===== src/rtl/alu_iter_if.sv =====
// Operand/result handshake bundle for alu_iter: request side (op, operands)
// and response side (result, flags), each with valid/ready.
interface alu_iter_if #(
  parameter int WIDTH = 32
);
  logic             in_valid;
  logic             in_ready;
  logic [3:0]       op;
  logic [WIDTH-1:0] in0;
  logic [WIDTH-1:0] in1;
  logic             out_valid;
  logic             out_ready;
  logic [WIDTH-1:0] result;
  logic             carry;
  logic             overflow;
  logic             zero;
  logic             illegal;
  logic             busy;

  modport master (
    output in_valid, op, in0, in1, out_ready,
    input  in_ready, out_valid, result, carry, overflow, zero, illegal, busy
  );

  modport slave (
    input  in_valid, op, in0, in1, out_ready,
    output in_ready, out_valid, result, carry, overflow, zero, illegal, busy
  );
endinterface


===== src/rtl/alu_iter.sv =====
// Multi-cycle WIDTH-bit ALU: single-cycle logic/arith ops, bit-serial shifts.
// Define ALU_ITER_SRA_EN to implement opcode 1000 as arithmetic right shift.
module alu_iter #(
  parameter int WIDTH = 32
) (
  input  logic      clk,
  input  logic      rst,
  alu_iter_if.slave bus
);
  localparam int SHAMT_W = $clog2(WIDTH);

  localparam logic [1:0] S_IDLE  = 2'd0;
  localparam logic [1:0] S_SHIFT = 2'd1;
  localparam logic [1:0] S_DONE  = 2'd2;

  localparam logic [3:0] OP_AND = 4'b0000;
  localparam logic [3:0] OP_OR  = 4'b0001;
  localparam logic [3:0] OP_ADD = 4'b0010;
  localparam logic [3:0] OP_SUB = 4'b0011;
  localparam logic [3:0] OP_SLT = 4'b0100;
  localparam logic [3:0] OP_NOR = 4'b0101;
  localparam logic [3:0] OP_SRL = 4'b0110;
  localparam logic [3:0] OP_SLL = 4'b0111;
`ifdef ALU_ITER_SRA_EN
  localparam logic [3:0] OP_SRA = 4'b1000;
`endif

  localparam logic [SHAMT_W-1:0] CNT_ZERO = SHAMT_W'(0);
  localparam logic [SHAMT_W-1:0] CNT_ONE  = SHAMT_W'(1);

  // One-bit shift step; returns {bit shifted out, shifted value}.
  function automatic logic [WIDTH:0] shift_step(input logic [3:0] o, input logic [WIDTH-1:0] v);
    case (o)
      OP_SLL:  shift_step = {v[WIDTH-1], v[WIDTH-2:0], 1'b0};
      OP_SRL:  shift_step = {v[0], 1'b0, v[WIDTH-1:1]};
`ifdef ALU_ITER_SRA_EN
      OP_SRA:  shift_step = {v[0], v[WIDTH-1], v[WIDTH-1:1]};
`endif
      default: shift_step = {1'b0, v};
    endcase
  endfunction

  logic [1:0]         state_r, state_nxt_s;
  logic [3:0]         op_r, op_nxt_s;
  logic [SHAMT_W-1:0] cnt_r, cnt_nxt_s;
  logic [WIDTH-1:0]   result_r, result_nxt_s;
  logic               carry_r, carry_nxt_s;
  logic               overflow_r, overflow_nxt_s;
  logic               zero_r, zero_nxt_s;
  logic               illegal_r, illegal_nxt_s;

  logic               in_ready_s;
  logic               accept_s;
  logic               sub_s;
  logic [WIDTH-1:0]   b_s;
  logic [WIDTH:0]     sum_s;
  logic               ovf_s;
  logic               slt_s;
  logic [SHAMT_W-1:0] shamt_s;
  logic [WIDTH:0]     first_s;
  logic [WIDTH:0]     iter_s;

  assign in_ready_s = (state_r == S_IDLE) || ((state_r == S_DONE) && bus.out_ready);
  assign accept_s   = bus.in_valid && in_ready_s;

  // SUB and SLT share the adder as in0 + ~in1 + 1.
  assign sub_s   = (bus.op == OP_SUB) || (bus.op == OP_SLT);
  assign b_s     = sub_s ? ~bus.in1 : bus.in1;
  assign sum_s   = {1'b0, bus.in0} + {1'b0, b_s} + {{WIDTH{1'b0}}, sub_s};
  assign ovf_s   = (bus.in0[WIDTH-1] == b_s[WIDTH-1]) && (sum_s[WIDTH-1] != bus.in0[WIDTH-1]);
  assign slt_s   = sum_s[WIDTH-1] ^ ovf_s;
  assign shamt_s = bus.in1[SHAMT_W-1:0];
  assign first_s = shift_step(bus.op, bus.in0);
  assign iter_s  = shift_step(op_r, result_r);

  // Next-state and next-output computation.
  always_comb begin
    state_nxt_s    = state_r;
    op_nxt_s       = op_r;
    cnt_nxt_s      = cnt_r;
    result_nxt_s   = result_r;
    carry_nxt_s    = carry_r;
    overflow_nxt_s = overflow_r;
    illegal_nxt_s  = illegal_r;
    case (state_r)
      S_SHIFT: begin
        result_nxt_s = iter_s[WIDTH-1:0];
        carry_nxt_s  = iter_s[WIDTH];
        cnt_nxt_s    = cnt_r - CNT_ONE;
        if (cnt_r == CNT_ONE) begin
          state_nxt_s = S_DONE;
        end else begin
          state_nxt_s = S_SHIFT;
        end
      end
      S_IDLE, S_DONE: begin
        if (accept_s) begin
          op_nxt_s       = bus.op;
          state_nxt_s    = S_DONE;
          carry_nxt_s    = 1'b0;
          overflow_nxt_s = 1'b0;
          illegal_nxt_s  = 1'b0;
          case (bus.op)
            OP_AND: result_nxt_s = bus.in0 & bus.in1;
            OP_OR:  result_nxt_s = bus.in0 | bus.in1;
            OP_NOR: result_nxt_s = ~(bus.in0 | bus.in1);
            OP_SLT: result_nxt_s = {{(WIDTH-1){1'b0}}, slt_s};
            OP_ADD, OP_SUB: begin
              result_nxt_s   = sum_s[WIDTH-1:0];
              carry_nxt_s    = sum_s[WIDTH];
              overflow_nxt_s = ovf_s;
            end
`ifdef ALU_ITER_SRA_EN
            OP_SRL, OP_SLL, OP_SRA: begin
`else
            OP_SRL, OP_SLL: begin
`endif
              // The first bit moves on the accept edge, so SHIFT lasts shamt-1 cycles.
              if (shamt_s == CNT_ZERO) begin
                result_nxt_s = bus.in0;
              end else begin
                result_nxt_s = first_s[WIDTH-1:0];
                carry_nxt_s  = first_s[WIDTH];
                cnt_nxt_s    = shamt_s - CNT_ONE;
                if (shamt_s == CNT_ONE) begin
                  state_nxt_s = S_DONE;
                end else begin
                  state_nxt_s = S_SHIFT;
                end
              end
            end
            default: begin
              result_nxt_s  = {WIDTH{1'b0}};
              illegal_nxt_s = 1'b1;
            end
          endcase
        end else if ((state_r == S_DONE) && bus.out_ready) begin
          state_nxt_s = S_IDLE;
        end else begin
          state_nxt_s = state_r;
        end
      end
      default: state_nxt_s = S_IDLE;
    endcase
    zero_nxt_s = ~|result_nxt_s;
  end

  // State and output registers.
  always_ff @(posedge clk or posedge rst) begin
    if (rst) begin
      state_r    <= S_IDLE;
      op_r       <= 4'b0000;
      cnt_r      <= CNT_ZERO;
      result_r   <= {WIDTH{1'b0}};
      carry_r    <= 1'b0;
      overflow_r <= 1'b0;
      zero_r     <= 1'b0;
      illegal_r  <= 1'b0;
    end else begin
      state_r    <= state_nxt_s;
      op_r       <= op_nxt_s;
      cnt_r      <= cnt_nxt_s;
      result_r   <= result_nxt_s;
      carry_r    <= carry_nxt_s;
      overflow_r <= overflow_nxt_s;
      zero_r     <= zero_nxt_s;
      illegal_r  <= illegal_nxt_s;
    end
  end

  assign bus.in_ready  = in_ready_s;
  assign bus.out_valid = (state_r == S_DONE);
  assign bus.busy      = (state_r == S_SHIFT);
  assign bus.result    = result_r;
  assign bus.carry     = carry_r;
  assign bus.overflow  = overflow_r;
  assign bus.zero      = zero_r;
  assign bus.illegal   = illegal_r;
endmodule


===== src/flat_wrapper.sv =====
// flat-port wrapper written by rule: the top's interface ports become plain ports
module alu_iter_flat 
#(
  parameter int WIDTH = 32
)
  (clk, rst, bus_in_valid, bus_op, bus_in0, bus_in1, bus_out_ready, bus_in_ready, bus_out_valid, bus_result, bus_carry, bus_overflow, bus_zero, bus_illegal, bus_busy);
  alu_iter_if #(.WIDTH(WIDTH)) bus_i ();
  input  logic clk;
  input  logic rst;
  input wire logic [$bits(bus_i.in_valid)-1:0] bus_in_valid;
  input wire logic [$bits(bus_i.op)-1:0] bus_op;
  input wire logic [$bits(bus_i.in0)-1:0] bus_in0;
  input wire logic [$bits(bus_i.in1)-1:0] bus_in1;
  input wire logic [$bits(bus_i.out_ready)-1:0] bus_out_ready;
  output wire logic [$bits(bus_i.in_ready)-1:0] bus_in_ready;
  output wire logic [$bits(bus_i.out_valid)-1:0] bus_out_valid;
  output wire logic [$bits(bus_i.result)-1:0] bus_result;
  output wire logic [$bits(bus_i.carry)-1:0] bus_carry;
  output wire logic [$bits(bus_i.overflow)-1:0] bus_overflow;
  output wire logic [$bits(bus_i.zero)-1:0] bus_zero;
  output wire logic [$bits(bus_i.illegal)-1:0] bus_illegal;
  output wire logic [$bits(bus_i.busy)-1:0] bus_busy;
  assign bus_i.in_valid = bus_in_valid;
  assign bus_i.op = bus_op;
  assign bus_i.in0 = bus_in0;
  assign bus_i.in1 = bus_in1;
  assign bus_i.out_ready = bus_out_ready;
  assign bus_in_ready = bus_i.in_ready;
  assign bus_out_valid = bus_i.out_valid;
  assign bus_result = bus_i.result;
  assign bus_carry = bus_i.carry;
  assign bus_overflow = bus_i.overflow;
  assign bus_zero = bus_i.zero;
  assign bus_illegal = bus_i.illegal;
  assign bus_busy = bus_i.busy;
  alu_iter #(.WIDTH(WIDTH)) u_core (.clk(clk), .rst(rst), .bus(bus_i));
endmodule

===== config.mk =====
export PLATFORM = ihp-sg13g2
export DESIGN_NAME = alu_iter_flat
export DESIGN_NICKNAME = d
export VERILOG_FILES = /design/src/rtl/alu_iter_if.sv /design/src/rtl/alu_iter.sv /design/src/flat_wrapper.sv
export SDC_FILE = /design/constraint.sdc
export NUM_CORES = 1
export LEC_CHECK = 0
export BUFFER_PORTS_ARGS = -buffer_cell sg13g2_buf_2
export CORE_ASPECT_RATIO = 1.4
export CORE_MARGIN = 25
export CORE_UTILIZATION = 25
export DETAILED_ROUTE_END_ITERATION = 12
export GPL_ROUTABILITY_DRIVEN = 0
export PLACE_DENSITY = 0.47
export SLEW_MARGIN = 5
export SYNTH_ARGS = -nofsm -noshare
export SYNTH_HDL_FRONTEND = slang
export SYNTH_SLANG_ARGS = --single-unit

===== constraint.sdc =====
create_clock -name clk -period 7.5 [get_ports clk]
set_input_delay 1.5 -clock clk [delete_from_list [all_inputs] [get_ports clk]]
set_output_delay 1.5 -clock clk [all_outputs]
set_load 0.05 [all_outputs]

==> parameters.txt, run 1 <==
Parameter                              Value

Clock network
  Number of setup buffers added after CTS    0
  # clock sinks    46
  Number of buffers between clock root and the deepest sink    2
  Total CTS buffers    9
  CTS HTree Levels    3
  Number of buffers added to fix hold violations after cts    0
  Post-cts gate resize count    0
  TritonCTS clock tree    done
  Clock transition at the registers of the reported paths    0.02 ns
  CTS Root Cell    sg13g2_buf_16
  Worst-skew pair later-pin latency    0.16 ns

Timing
  Total count of max-transition violations in the final report    0
  Pin slew with the least headroom to its limit    0.575 ns
  Number of hold violations in the final report    0
  Rel. slew slack    77.1%
  Max Clock Freq    170 MHz
  Final Critical Period    5.88 ns
  Setup TNS after final layout    0 ns
  Worst setup slack after layout    1.62 ns
  Total of endpoints with negative setup slack in the final report    0
  Final clock skew    0.00281 ns
  Max-fanout violation count    0
  Unrepaired setup endpoints after global routing    false
  Final worst-path cycle share    78.4%

Global routing
  Maximum number of pins on one net before global-route repair    9
  Final global-route overflow total    0
  Wire length of the first global-routing pass    80800 µm
  Antenna violations before repair    0
  Number of global-route vias before repair    10675
  Total GRT Usage    7.24%

Pwr
  Power density normalized to cell area    76.9 mW/mm²
  Leak    3.15 µW
  Max VDD drop    2.00 mV
  Final Total Pwr    1360 µW

Logic synthesis
  Unique cell type count in the Yosys netlist    35
  Number of instances in the synthesized netlist    1510
  Syn avg cell area    11.3 µm²
  Synth Cell Area    0.0170 mm²
  Nets in the synthesized netlist    1582
  Seq cells post-synth    46
  YS warnings    1
  Share of synthesized area occupied by flip-flops and latches    13.2%

Layout
  Synthesis-to-finish area growth    3.56%
  Antenna diodes    0
  Ratio of cells with drive above 1 in the final layout    8.64%
  Net count of the finished layout    1646

Routing
  Total number of vias    11090
  Amount of wire on Metal3 after detailed routing    24800 µm
  Metal2 layer wirelength in the final routing    27400 µm
  Average routed wire per standard cell    35.1 µm
  Routed Antenna Nets    0
  Via-per-instance ratio    7.05
  Number of detailed-routing iterations run before antenna repair    5
  Routed Metal4 length    3030 µm
  Iteration-0 DRC Markers    813
  Detailed Route WL    55200 µm
  Number of remaining DRC errors    0

Worst setup path
  Worst R2R Path Depth    16
  CP startpoint    bus_op[0]
  Largest fanout of any net on the critical path    8
  Data arrival time of the critical path    5.91 ns
  CP Class    in2reg
  Required time of the worst setup path    7.52 ns
  Launch instance of the worst register-to-register path    u_core.bus.illegal
  Startpoint type of the worst setup path    input port
  Kind of end point of the critical path    register

Floorplan
  Tap cell instance count    0
  I/O pins    111
  Die outline height    359 µm
  Placeable Area    0.0673 mm²
  Rows    81
  Die outline area    0.0970 mm²
  Effective utilization at floorplan    25.3%
  Die Span X    271 µm

Place
  Detailed-placement wirelength estimate    46200 µm
  Buffers added on ports    110
  Dpl ws    1.52 ns

Worst hold path
  Min-Delay Startpoint    u_core.bus.overflow
  Worst Hold Class    reg2reg
  Number of stages on the worst hold path    2

Run status
  Status    finished, final reports clean

Run
  Maximum capacitance violations    0
[area by class of cell]
| class | instances | area, µm² |
|---|---|---|
| multi-input cells | 1207 | 12600 |
| inverters | 58 | 316 |
| flip-flops and latches | 46 | 2250 |
| repair buffers | 252 | 2030 |
| fillers | 4839 | 49700 |
| clock inverters | 2 | 10.9 |
| clock buffers | 9 | 408 |
[where the power goes]
group	switching [µW]	total, µW	internal [µW]
registers	57.0	474	417
clock network	79.6	258	175
logic	394	624	230
total	531	1360	822
[synth_stat cells (all sizes together)]
cell | count | area [µm²]
a21oi | 129 | 1190
dfrbpq | 46 | 2250
nand4 | 24 | 261
nor3 | 56 | 544
buf | 199 | 1840
and3 | 12 | 152
nand3 | 59 | 535
xnor2 | 60 | 871
nor2b | 43 | 390
xor2 | 26 | 377
mux2 | 63 | 1140
a221oi | 70 | 1020
o21ai | 160 | 1450
a22oi | 51 | 553
or2 | 21 | 191
nand2b | 33 | 299
inv | 58 | 316
nor4 | 17 | 218
and2 | 40 | 365
or4 | 10 | 145
nor2 | 121 | 889
nand2 | 127 | 922
nand3b | 13 | 165
and4 | 4 | 58.1
or3 | 16 | 203
a21o | 52 | 660
[layer usage]
metal	share of wire, %	GRT usage, %	vias to the layer above
Metal3	45	11.4	361
Metal5	0	0	-
Metal4	5.5	0.218	0
Metal2	50	18.0	5260
Metal1	-	-	5469
[cells by family (layout without fill, tap and decap cells)]
family / after synthesis / in the layout / share of synthesized area [%]
mux: 63 / 63 / 6.72
buf+inv: 257 / 321 / 12.7
simple gates: 596 / 596 / 31.4
compound gates: 462 / 462 / 28.6
flops: 46 / 46 / 13.2
xor+xnor: 86 / 86 / 7.34
[layout by cell type (no fill, tap or decap), types with 13 or more instances in the layout]
cell	n
sg13g2_a21o_1	52
sg13g2_a21oi_1	125
sg13g2_a221oi_1	70
sg13g2_a22oi_1	51
sg13g2_and2_1	39
sg13g2_buf_1	141
sg13g2_buf_2	111
sg13g2_dfrbpq_1	46
sg13g2_inv_1	60
sg13g2_mux2_1	63
sg13g2_nand2_1	127
sg13g2_nand2b_1	33
sg13g2_nand3_1	59
sg13g2_nand3b_1	13
sg13g2_nand4_1	24
sg13g2_nor2_1	118
sg13g2_nor2b_1	43
sg13g2_nor3_1	51
sg13g2_nor4_1	14
sg13g2_o21ai_1	160
sg13g2_or2_1	21
sg13g2_or3_1	16
sg13g2_xnor2_1	60
sg13g2_xor2_1	26
[per-stage QoR]
stage,std cells,utilization (%),hold slack (ns),instance area [µm²]
after global routing,1574,26.2,0.327,17600
after CTS,1574,26.2,0.300,17600
after global placement,1563,25.6,0.288,17200
after floorplan,1510,-,0.299,17000
after detailed placement,1563,25.6,0.292,17200
final,1574,26.2,0.299,17600
[state kept, by name (all words and copies together) (netlist names)]
register             cells
u_core.bus.carry         1
u_core.bus.illegal       1
u_core.bus.overflow      1
u_core.bus.result       32
u_core.bus.zero          1
u_core.cnt_r             5
u_core.op_r              3
u_core.state_r           2
[path summary, 6_finish.rpt]
check,endpoint,slack (ns)
min in group asynchronous,u_core.state_r[0],1.72
max in group asynchronous,u_core.bus.result[8],5.02
worst min register to register,u_core.bus.overflow,0.30
worst max-delay path,u_core.bus.zero,1.62
worst max register to register,u_core.bus.zero,4.06
worst min-delay path,u_core.bus.overflow,0.30
[critical path, cell delays in order]
cell and delay [ns]:
sg13g2_buf_2 0.09, sg13g2_buf_1 0.20, sg13g2_nor2_2 0.10, sg13g2_a22oi_1 0.31, sg13g2_buf_2 0.21, sg13g2_buf_1 0.18
sg13g2_buf_1 0.20, sg13g2_nand2b_1 0.11, sg13g2_nand3b_1 0.18, sg13g2_a21o_1 0.20, sg13g2_a21oi_2 0.16, sg13g2_a221oi_1 0.25
sg13g2_a221oi_1 0.53, sg13g2_a221oi_1 0.24, sg13g2_or4_1 0.29, sg13g2_a22oi_1 0.19, sg13g2_nand3_1 0.20, sg13g2_nand3_1 0.09
sg13g2_a21o_1 0.12, sg13g2_nand3_1 0.21, sg13g2_mux2_1 0.20, sg13g2_nor4_2 0.13
No activity file was read; power rests on OpenSTA's default activity.
==> run 2: changes to the inputs <==
==> constraint.sdc (replaced) <==
create_clock -name clk -period 6.08 [get_ports clk]
set_input_delay 1.216 -clock clk [delete_from_list [all_inputs] [get_ports clk]]
set_output_delay 1.216 -clock clk [all_outputs]
set_load 0.05 [all_outputs]
==> parameters.txt, run 2 (synthesized netlist as in run 1, its figures left out) <==
Parameter                              Value

Clock network
  # clock sinks    46 (unchanged)
  Clock transition at the registers of the reported paths    0.02 ns (about the same)
  Worst-skew pair later-pin latency    0.16 ns (about the same)
  Number of buffers added to fix hold violations after cts    0 (unchanged)
  Number of buffers between clock root and the deepest sink    2 (unchanged)
  TritonCTS clock tree    done
  Total CTS buffers    9 (unchanged)
  CTS Root Cell    sg13g2_buf_16
  CTS HTree Levels    3 (unchanged)
  Post-cts gate resize count    0 (unchanged)
  Number of setup buffers added after CTS    0 (unchanged)

Worst hold path
  Number of stages on the worst hold path    2 (unchanged)
  End point of the most critical hold path    u_core.bus.overflow
  Min-Delay Startpoint    u_core.bus.overflow
  Worst Hold Class    reg2reg

Layout
  Ratio of cells with drive above 1 in the final layout    8.66% (+0.020 points)
  Leading cell type in the layout, fill and taps excluded    sg13g2_o21ai_1
  Net count of the finished layout    1654 (+0.49%)
  Commonest non-fill, non-tap cells in the layout    sg13g2_o21ai_1 (160), sg13g2_buf_1 (148), sg13g2_nand2_1 (127)
  Max reg flops    32 (unchanged)
  Synthesis-to-finish area growth    3.91%
  Antenna diodes    0 (unchanged)
  Layout filler cell count    4908 (+1.4%)
  FF/Latch Area    0.00225 mm² (unchanged)
  Total area of multi-input combinational cells    0.0126 mm² (unchanged)

Global routing
  Wire length of the first global-routing pass    79800 µm (-1.2%)
  Number of global-route vias before repair    10517 (-1.5%)
  Total GRT Usage    7.18% (-0.055 points)
  Routing usage on Metal2    17.8% (-0.21 points)
  Maximum number of pins on one net before global-route repair    9 (unchanged)
  Final global-route overflow total    0 (unchanged)
  Metal4 capacity usage during global routing    0.156% (-0.062 points)
  GR Util Metal3    11.5% (+0.018 points)
  Antenna violations before repair    0 (unchanged)
  Top Usage Layer GRT    Metal2

Worst setup path
  Worst R2R Path Depth    16 (unchanged)
  Critical register-to-register path endpoint    u_core.bus.zero
  Launch instance of the worst register-to-register path    u_core.bus.illegal
  Data arrival time of the critical path    5.44 ns (-0.47 ns)
  Required time of the worst setup path    6.10 ns (-1.42 ns)
  Kind of end point of the critical path    register
  Largest fanout of any net on the critical path    8 (unchanged)
  Flop-to-flop setup slack    2.67 ns (-1.39 ns)
  Startpoint type of the worst setup path    input port
  CP Class    in2reg

Routing
  Metal2 layer wirelength in the final routing    27100 µm (-1.0%)
  Number of detailed-routing iterations run before antenna repair    4 (-1)
  Routed Metal4 length    3130 µm (+3.3%)
  Total number of vias    11202 (+1.0%)
  Average routed wire per standard cell    34.8 µm (-0.81%)
  Amount of wire on Metal3 after detailed routing    24800 µm (about the same)
  Number of remaining DRC errors    0 (unchanged)
  Via-per-instance ratio    7.08 (+0.50%)
  Detailed Route WL    55000 µm (-0.30%)
  Iteration-0 DRC Markers    879 (+8.1%)
  Routed Antenna Nets    0 (unchanged)

Run status
  Status    finished, final reports clean

Timing
  Pin slew with the least headroom to its limit    0.626 ns (+0.0508 ns)
  Final Critical Period    5.42 ns
  Final clock skew    0.00457 ns (+0.00176 ns)
  Setup TNS after final layout    0 ns (unchanged)
  Max-fanout violation count    0 (unchanged)
  Unrepaired setup endpoints after global routing    false
  Rel. slew slack    75.1% (-2.0 points)
  Number of hold violations in the final report    0 (unchanged)
  Worst Hold Margin    0.292 ns (-0.00731 ns)
  Total of endpoints with negative setup slack in the final report    0 (unchanged)
  Total count of max-transition violations in the final report    0 (unchanged)
  Max Clock Freq    185 MHz
  Final worst-path cycle share    89.1%

Pwr
  Power density normalized to cell area    94.5 mW/mm² (+23%)
  Leak    3.13 µW (-0.51%)
  Max VDD drop    2.22 mV (+11%)

Floorplan
  Die outline area    0.0970 mm² (unchanged)
  I/O pins    111 (unchanged)
  Placeable Area    0.0673 mm² (unchanged)
  Tap cell instance count    0 (unchanged)
  Rows    81 (unchanged)
  Effective utilization at floorplan    25.3% (unchanged)
  Die Span X    271 µm (unchanged)
  Die outline height    359 µm (unchanged)

Run
  Maximum capacitance violations    0 (unchanged)

Place
  Buffers added on ports    110 (unchanged)
  Detailed-placement wirelength estimate    46300 µm (+0.17%)
-- run 2: power by group --
part           switching, µW  internal (µW)  total [µW]
combinational            485            284         770
sequential              73.0            515         588
clock                   94.8            216         314
total                    653           1020        1670
-- run 2: area by class of cell --
class,count,share of cell area (%)
Multi-Input combinational cell,1207,71.3
Sequential cell,46,12.7
Timing Repair Buffer,260,11.8
Clock buffer,9,2.31
Inverter,58,1.79
Clock inverter,2,0.0616
-- run 2: per-layer routing --
metal / part of all wire [%] / vias to the layer above
Metal1: - / 5487
Metal2: 49 / 5279
Metal3: 45 / 434
Metal4: 5.7 / 2
Metal5: 0.015 / -
-- run 2: stage by stage --
step | util (%) | total power (µW) | instances | cell area, µm² | setup WS, ns
floorplan | - | 1140 | 1510 | 17000 | 1.88
global placement | 25.6 | 1350 | 1571 | 17300 | 0.575
detailed placement | 25.6 | 1360 | 1571 | 17300 | 0.469
CTS | 26.3 | 1670 | 1582 | 17700 | 0.644
global route | 26.3 | 1760 | 1582 | 17700 | 0.257
finish | 26.3 | 1670 | 1582 | 17700 | 0.660
-- run 2: worst max-delay path, stage by stage --
cell and delay, ns:
sg13g2_buf_2 0.08, sg13g2_buf_1 0.12, sg13g2_and2_2 0.12, sg13g2_a22oi_1 0.37
sg13g2_buf_1 0.24, sg13g2_buf_2 0.17, sg13g2_buf_1 0.20, sg13g2_buf_1 0.21
sg13g2_buf_1 0.22, sg13g2_mux2_1 0.14, sg13g2_mux2_1 0.11, sg13g2_o21ai_1 0.05
sg13g2_and2_1 0.12, sg13g2_nor4_1 0.22, sg13g2_o21ai_1 0.24, sg13g2_a221oi_1 0.26
sg13g2_or4_1 0.21, sg13g2_mux2_1 0.20, sg13g2_nor4_1 0.19, sg13g2_nand4_1 0.21
sg13g2_nor4_2 0.14, sg13g2_and4_1 0.19, sg13g2_nand3_1 0.10, sg13g2_nor4_2 0.11
-- run 2: how the worst max path moves through the flow --
stage,startpoint,to,slack (ns),depth (start not counted)
floorplan,bus_op[0],u_core.bus.zero,1.88,27
global placement,bus_op[1],u_core.bus.zero,0.58,24
detailed placement,bus_op[1],u_core.bus.zero,0.47,24
CTS,bus_op[1],u_core.bus.zero,0.64,24
global route,bus_op[1],u_core.bus.zero,0.26,24
finish,bus_op[1],u_core.bus.zero,0.66,24
==> run 3: changes to the inputs <==
--- a/config.mk
+++ b/config.mk
@@ -8,10 +8,11 @@
 export BUFFER_PORTS_ARGS = -buffer_cell sg13g2_buf_2
 export CORE_ASPECT_RATIO = 1.4
 export CORE_MARGIN = 25
-export CORE_UTILIZATION = 25
+export CORE_UTILIZATION = 30
+export CTS_BUF_LIST = sg13g2_buf_4 sg13g2_buf_8
 export DETAILED_ROUTE_END_ITERATION = 12
 export GPL_ROUTABILITY_DRIVEN = 0
-export PLACE_DENSITY = 0.47
+export PLACE_DENSITY = 0.53
 export SLEW_MARGIN = 5
 export SYNTH_ARGS = -nofsm -noshare
 export SYNTH_HDL_FRONTEND = slang
==> parameters.txt, run 3 (synthesized netlist as in run 1, its figures left out) <==
Parameter                              Value

Run status
  Status    finished, final reports clean

Clock network
  # clock sinks    46 (unchanged)
  Number of setup buffers added after CTS    0 (unchanged)
  TritonCTS clock tree    done
  Worst-skew pair later-pin latency    0.18 ns (+0.02 ns)
  Clock transition at the registers of the reported paths    0.03 ns (about the same)
  Number of buffers between clock root and the deepest sink    2 (unchanged)
  Total CTS buffers    9 (unchanged)
  CTS HTree Levels    3 (unchanged)
  Number of buffers added to fix hold violations after cts    0 (unchanged)
  Post-cts gate resize count    0 (unchanged)
  CTS Root Cell    sg13g2_buf_8

Worst setup path
  Count of buffering cells on the critical path with inverters included    3 (-4)
  Required time of the worst setup path    6.12 ns (+0.02 ns)
  Critical register-to-register path endpoint    u_core.bus.zero
  Logic depth of the worst path, buffers included    20 (-17%)
  Highest-delay cell along the critical path    sg13g2_a221oi_1
  Data arrival time of the critical path    5.35 ns (-0.09 ns)
  Biggest cell delay along the critical path    0.40 ns (+0.03 ns)
  Worst path top cell family by delay    compound AO/OA/AOI/OAI gates
  Launch instance of the worst register-to-register path    u_core.bus.illegal
  CP Class    in2reg
  Startpoint type of the worst setup path    input port
  Largest fanout of any net on the critical path    8 (unchanged)
  CP startpoint    bus_op[2]
  Flop-to-flop setup slack    2.66 ns (about the same)
  CP most frequent cell    sg13g2_a221oi_1
  Kind of end point of the critical path    register
  Worst R2R Path Depth    15 (-1)
  Critical-path cell list    buf_2 > nor2b_1 > a22oi_1 > buf_1 > mux2_1 > nand3_1 > a21oi_1 > buf_1 > a21oi_2 > a221oi_1 > a221oi_1 > a221oi_1 > or4_1 > mux2_1 > nor4_1 > nand4_1 > nor4_2 > and4_1 > nand3_1 > nor4_2

Global routing
  Maximum number of pins on one net before global-route repair    9 (unchanged)
  Antenna violations before repair    0 (unchanged)
  Final global-route overflow total    0 (unchanged)
  Number of global-route vias before repair    10682 (+1.6%)
  Total GRT Usage    8.36% (+1.2 points)
  Wire length of the first global-routing pass    80600 µm (+0.99%)

Place
  Buffers added on ports    110 (unchanged)
  Dpl ws    0.658 ns (+0.188 ns)
  Area post-placement    0.0173 mm² (+0.11%)
  Detailed-placement wirelength estimate    45700 µm (-1.3%)

Pwr
  Final Total Pwr    1550 µW (-7.1%)
  Power density normalized to cell area    88.7 mW/mm² (-6.2%)
  Leak    2.45 µW (-22%)
  Max VDD drop    2.25 mV (+1.7%)

Run
  Maximum capacitance violations    0 (unchanged)

Worst hold path
  Min-Delay Startpoint    u_core.op_r[1]
  End point of the most critical hold path    u_core.op_r[1]
  Number of stages on the worst hold path    1 (-1)
  Worst Hold Class    reg2reg

Timing
  Setup TNS after final layout    0 ns (unchanged)
  Final worst-path cycle share    87.4% (-1.8 points)
  Final clock skew    0.00392 ns (-0.000646 ns)
  Worst setup slack after layout    0.767 ns (+0.107 ns)
  Number of hold violations in the final report    0 (unchanged)
  Unrepaired setup endpoints after global routing    false
  Total count of max-transition violations in the final report    0 (unchanged)
  Max-fanout violation count    0 (unchanged)
  Pin slew with the least headroom to its limit    0.619 ns (-0.00613 ns)
  Final Critical Period    5.31 ns (-0.107 ns)
  Max Clock Freq    188 MHz (+2.0%)
  Total of endpoints with negative setup slack in the final report    0 (unchanged)
  Rel. slew slack    75.3% (+0.24 points)

Layout
  Synthesis-to-finish area growth    2.87%
  Net count of the finished layout    1656 (+0.12%)
  Commonest non-fill, non-tap cells in the layout    sg13g2_o21ai_1 (160), sg13g2_buf_1 (148), sg13g2_nand2_1 (127)
  Antenna diodes    0 (unchanged)
  Ratio of cells with drive above 1 in the final layout    8.78% (+0.12 points)
  Max reg flops    32 (unchanged)
  Post-route cell area    0.0175 mm² (-1.0%)
  Leading cell type in the layout, fill and taps excluded    sg13g2_o21ai_1

Routing
  Detailed Route WL    54700 µm (-0.62%)
  Average routed wire per standard cell    34.5 µm (-0.75%)
  Number of detailed-routing iterations run before antenna repair    5 (+1)
  Total number of vias    11554 (+3.1%)
  Via-per-instance ratio    7.29 (+3.0%)
  Routed Antenna Nets    0 (unchanged)
  Iteration-0 DRC Markers    1056 (+20%)
  Number of remaining DRC errors    0 (unchanged)

Floorplan
  Die outline height    332 µm (-7.5%)
  Die Span X    251 µm (-7.1%)
  Tap cell instance count    0 (unchanged)
  Die outline area    0.0834 mm² (-14%)
  Rows    74 (-8.6%)
  Effective utilization at floorplan    30.3% (+5.0 points)
  I/O pins    111 (unchanged)
  Placeable Area    0.0561 mm² (-17%)
run 3: changes by cell type in the layout (fill, tap and decap cells not counted):
cell	before	now
sg13g2_buf_16	9	0
sg13g2_buf_8	0	9
sg13g2_buf_2	112	114
run 3: stage by stage:
step,hold WS (ns),std cells,util [%]
6_report,0.318,1584,31.2
2_1_floorplan,0.299,1510,-
4_1_cts,0.322,1584,31.2
5_1_grt,0.333,1584,31.2
3_3_place_gp,0.313,1573,30.8
3_5_place_dp,0.314,1573,30.8
run 3: how the worst max path moves through the flow:
stage | to | slack, ns
global route | u_core.bus.zero | 0.39
detailed placement | u_core.bus.zero | 0.66
CTS | u_core.bus.zero | 0.84
finish | u_core.bus.zero | 0.77
floorplan | u_core.bus.zero | 1.88
global placement | u_core.bus.zero | 0.74
run 3: layer usage:
| metal | vias up | global-route usage (%) | wire [µm] |
|---|---|---|---|
| Metal1 | 5481 | - | - |
| Metal2 | 5517 | 21.6 | 27700 |
| Metal3 | 552 | 12.0 | 22100 |
| Metal4 | 4 | 0.766 | 4900 |
| Metal5 | - | 0 | 34 |
run 3: layout make-up:
type                    instances  area (µm²)
fillers                      3979       38600
multi-input cells            1207       12600
flip-flops and latches         46        2250
repair buffers                262        2110
inverters                      58         316
clock buffers                   9         212
clock inverters                 2        10.9
run 3: worst register-to-register path, delay by kind of cell, from the launching register on:
family / cells / stage delay, ns
compound gates: 3 / 0.77
simple gates: 11 / 2.12
buf+inv: 1 / 0.21
flops: 1 / 0.19
run 3: power by group:
| part | switching [µW] | internal (µW) |
|---|---|---|
| registers | 74.4 | 514 |
| logic | 486 | 284 |
| clock network | 81.1 | 110 |
| total | 642 | 908 |
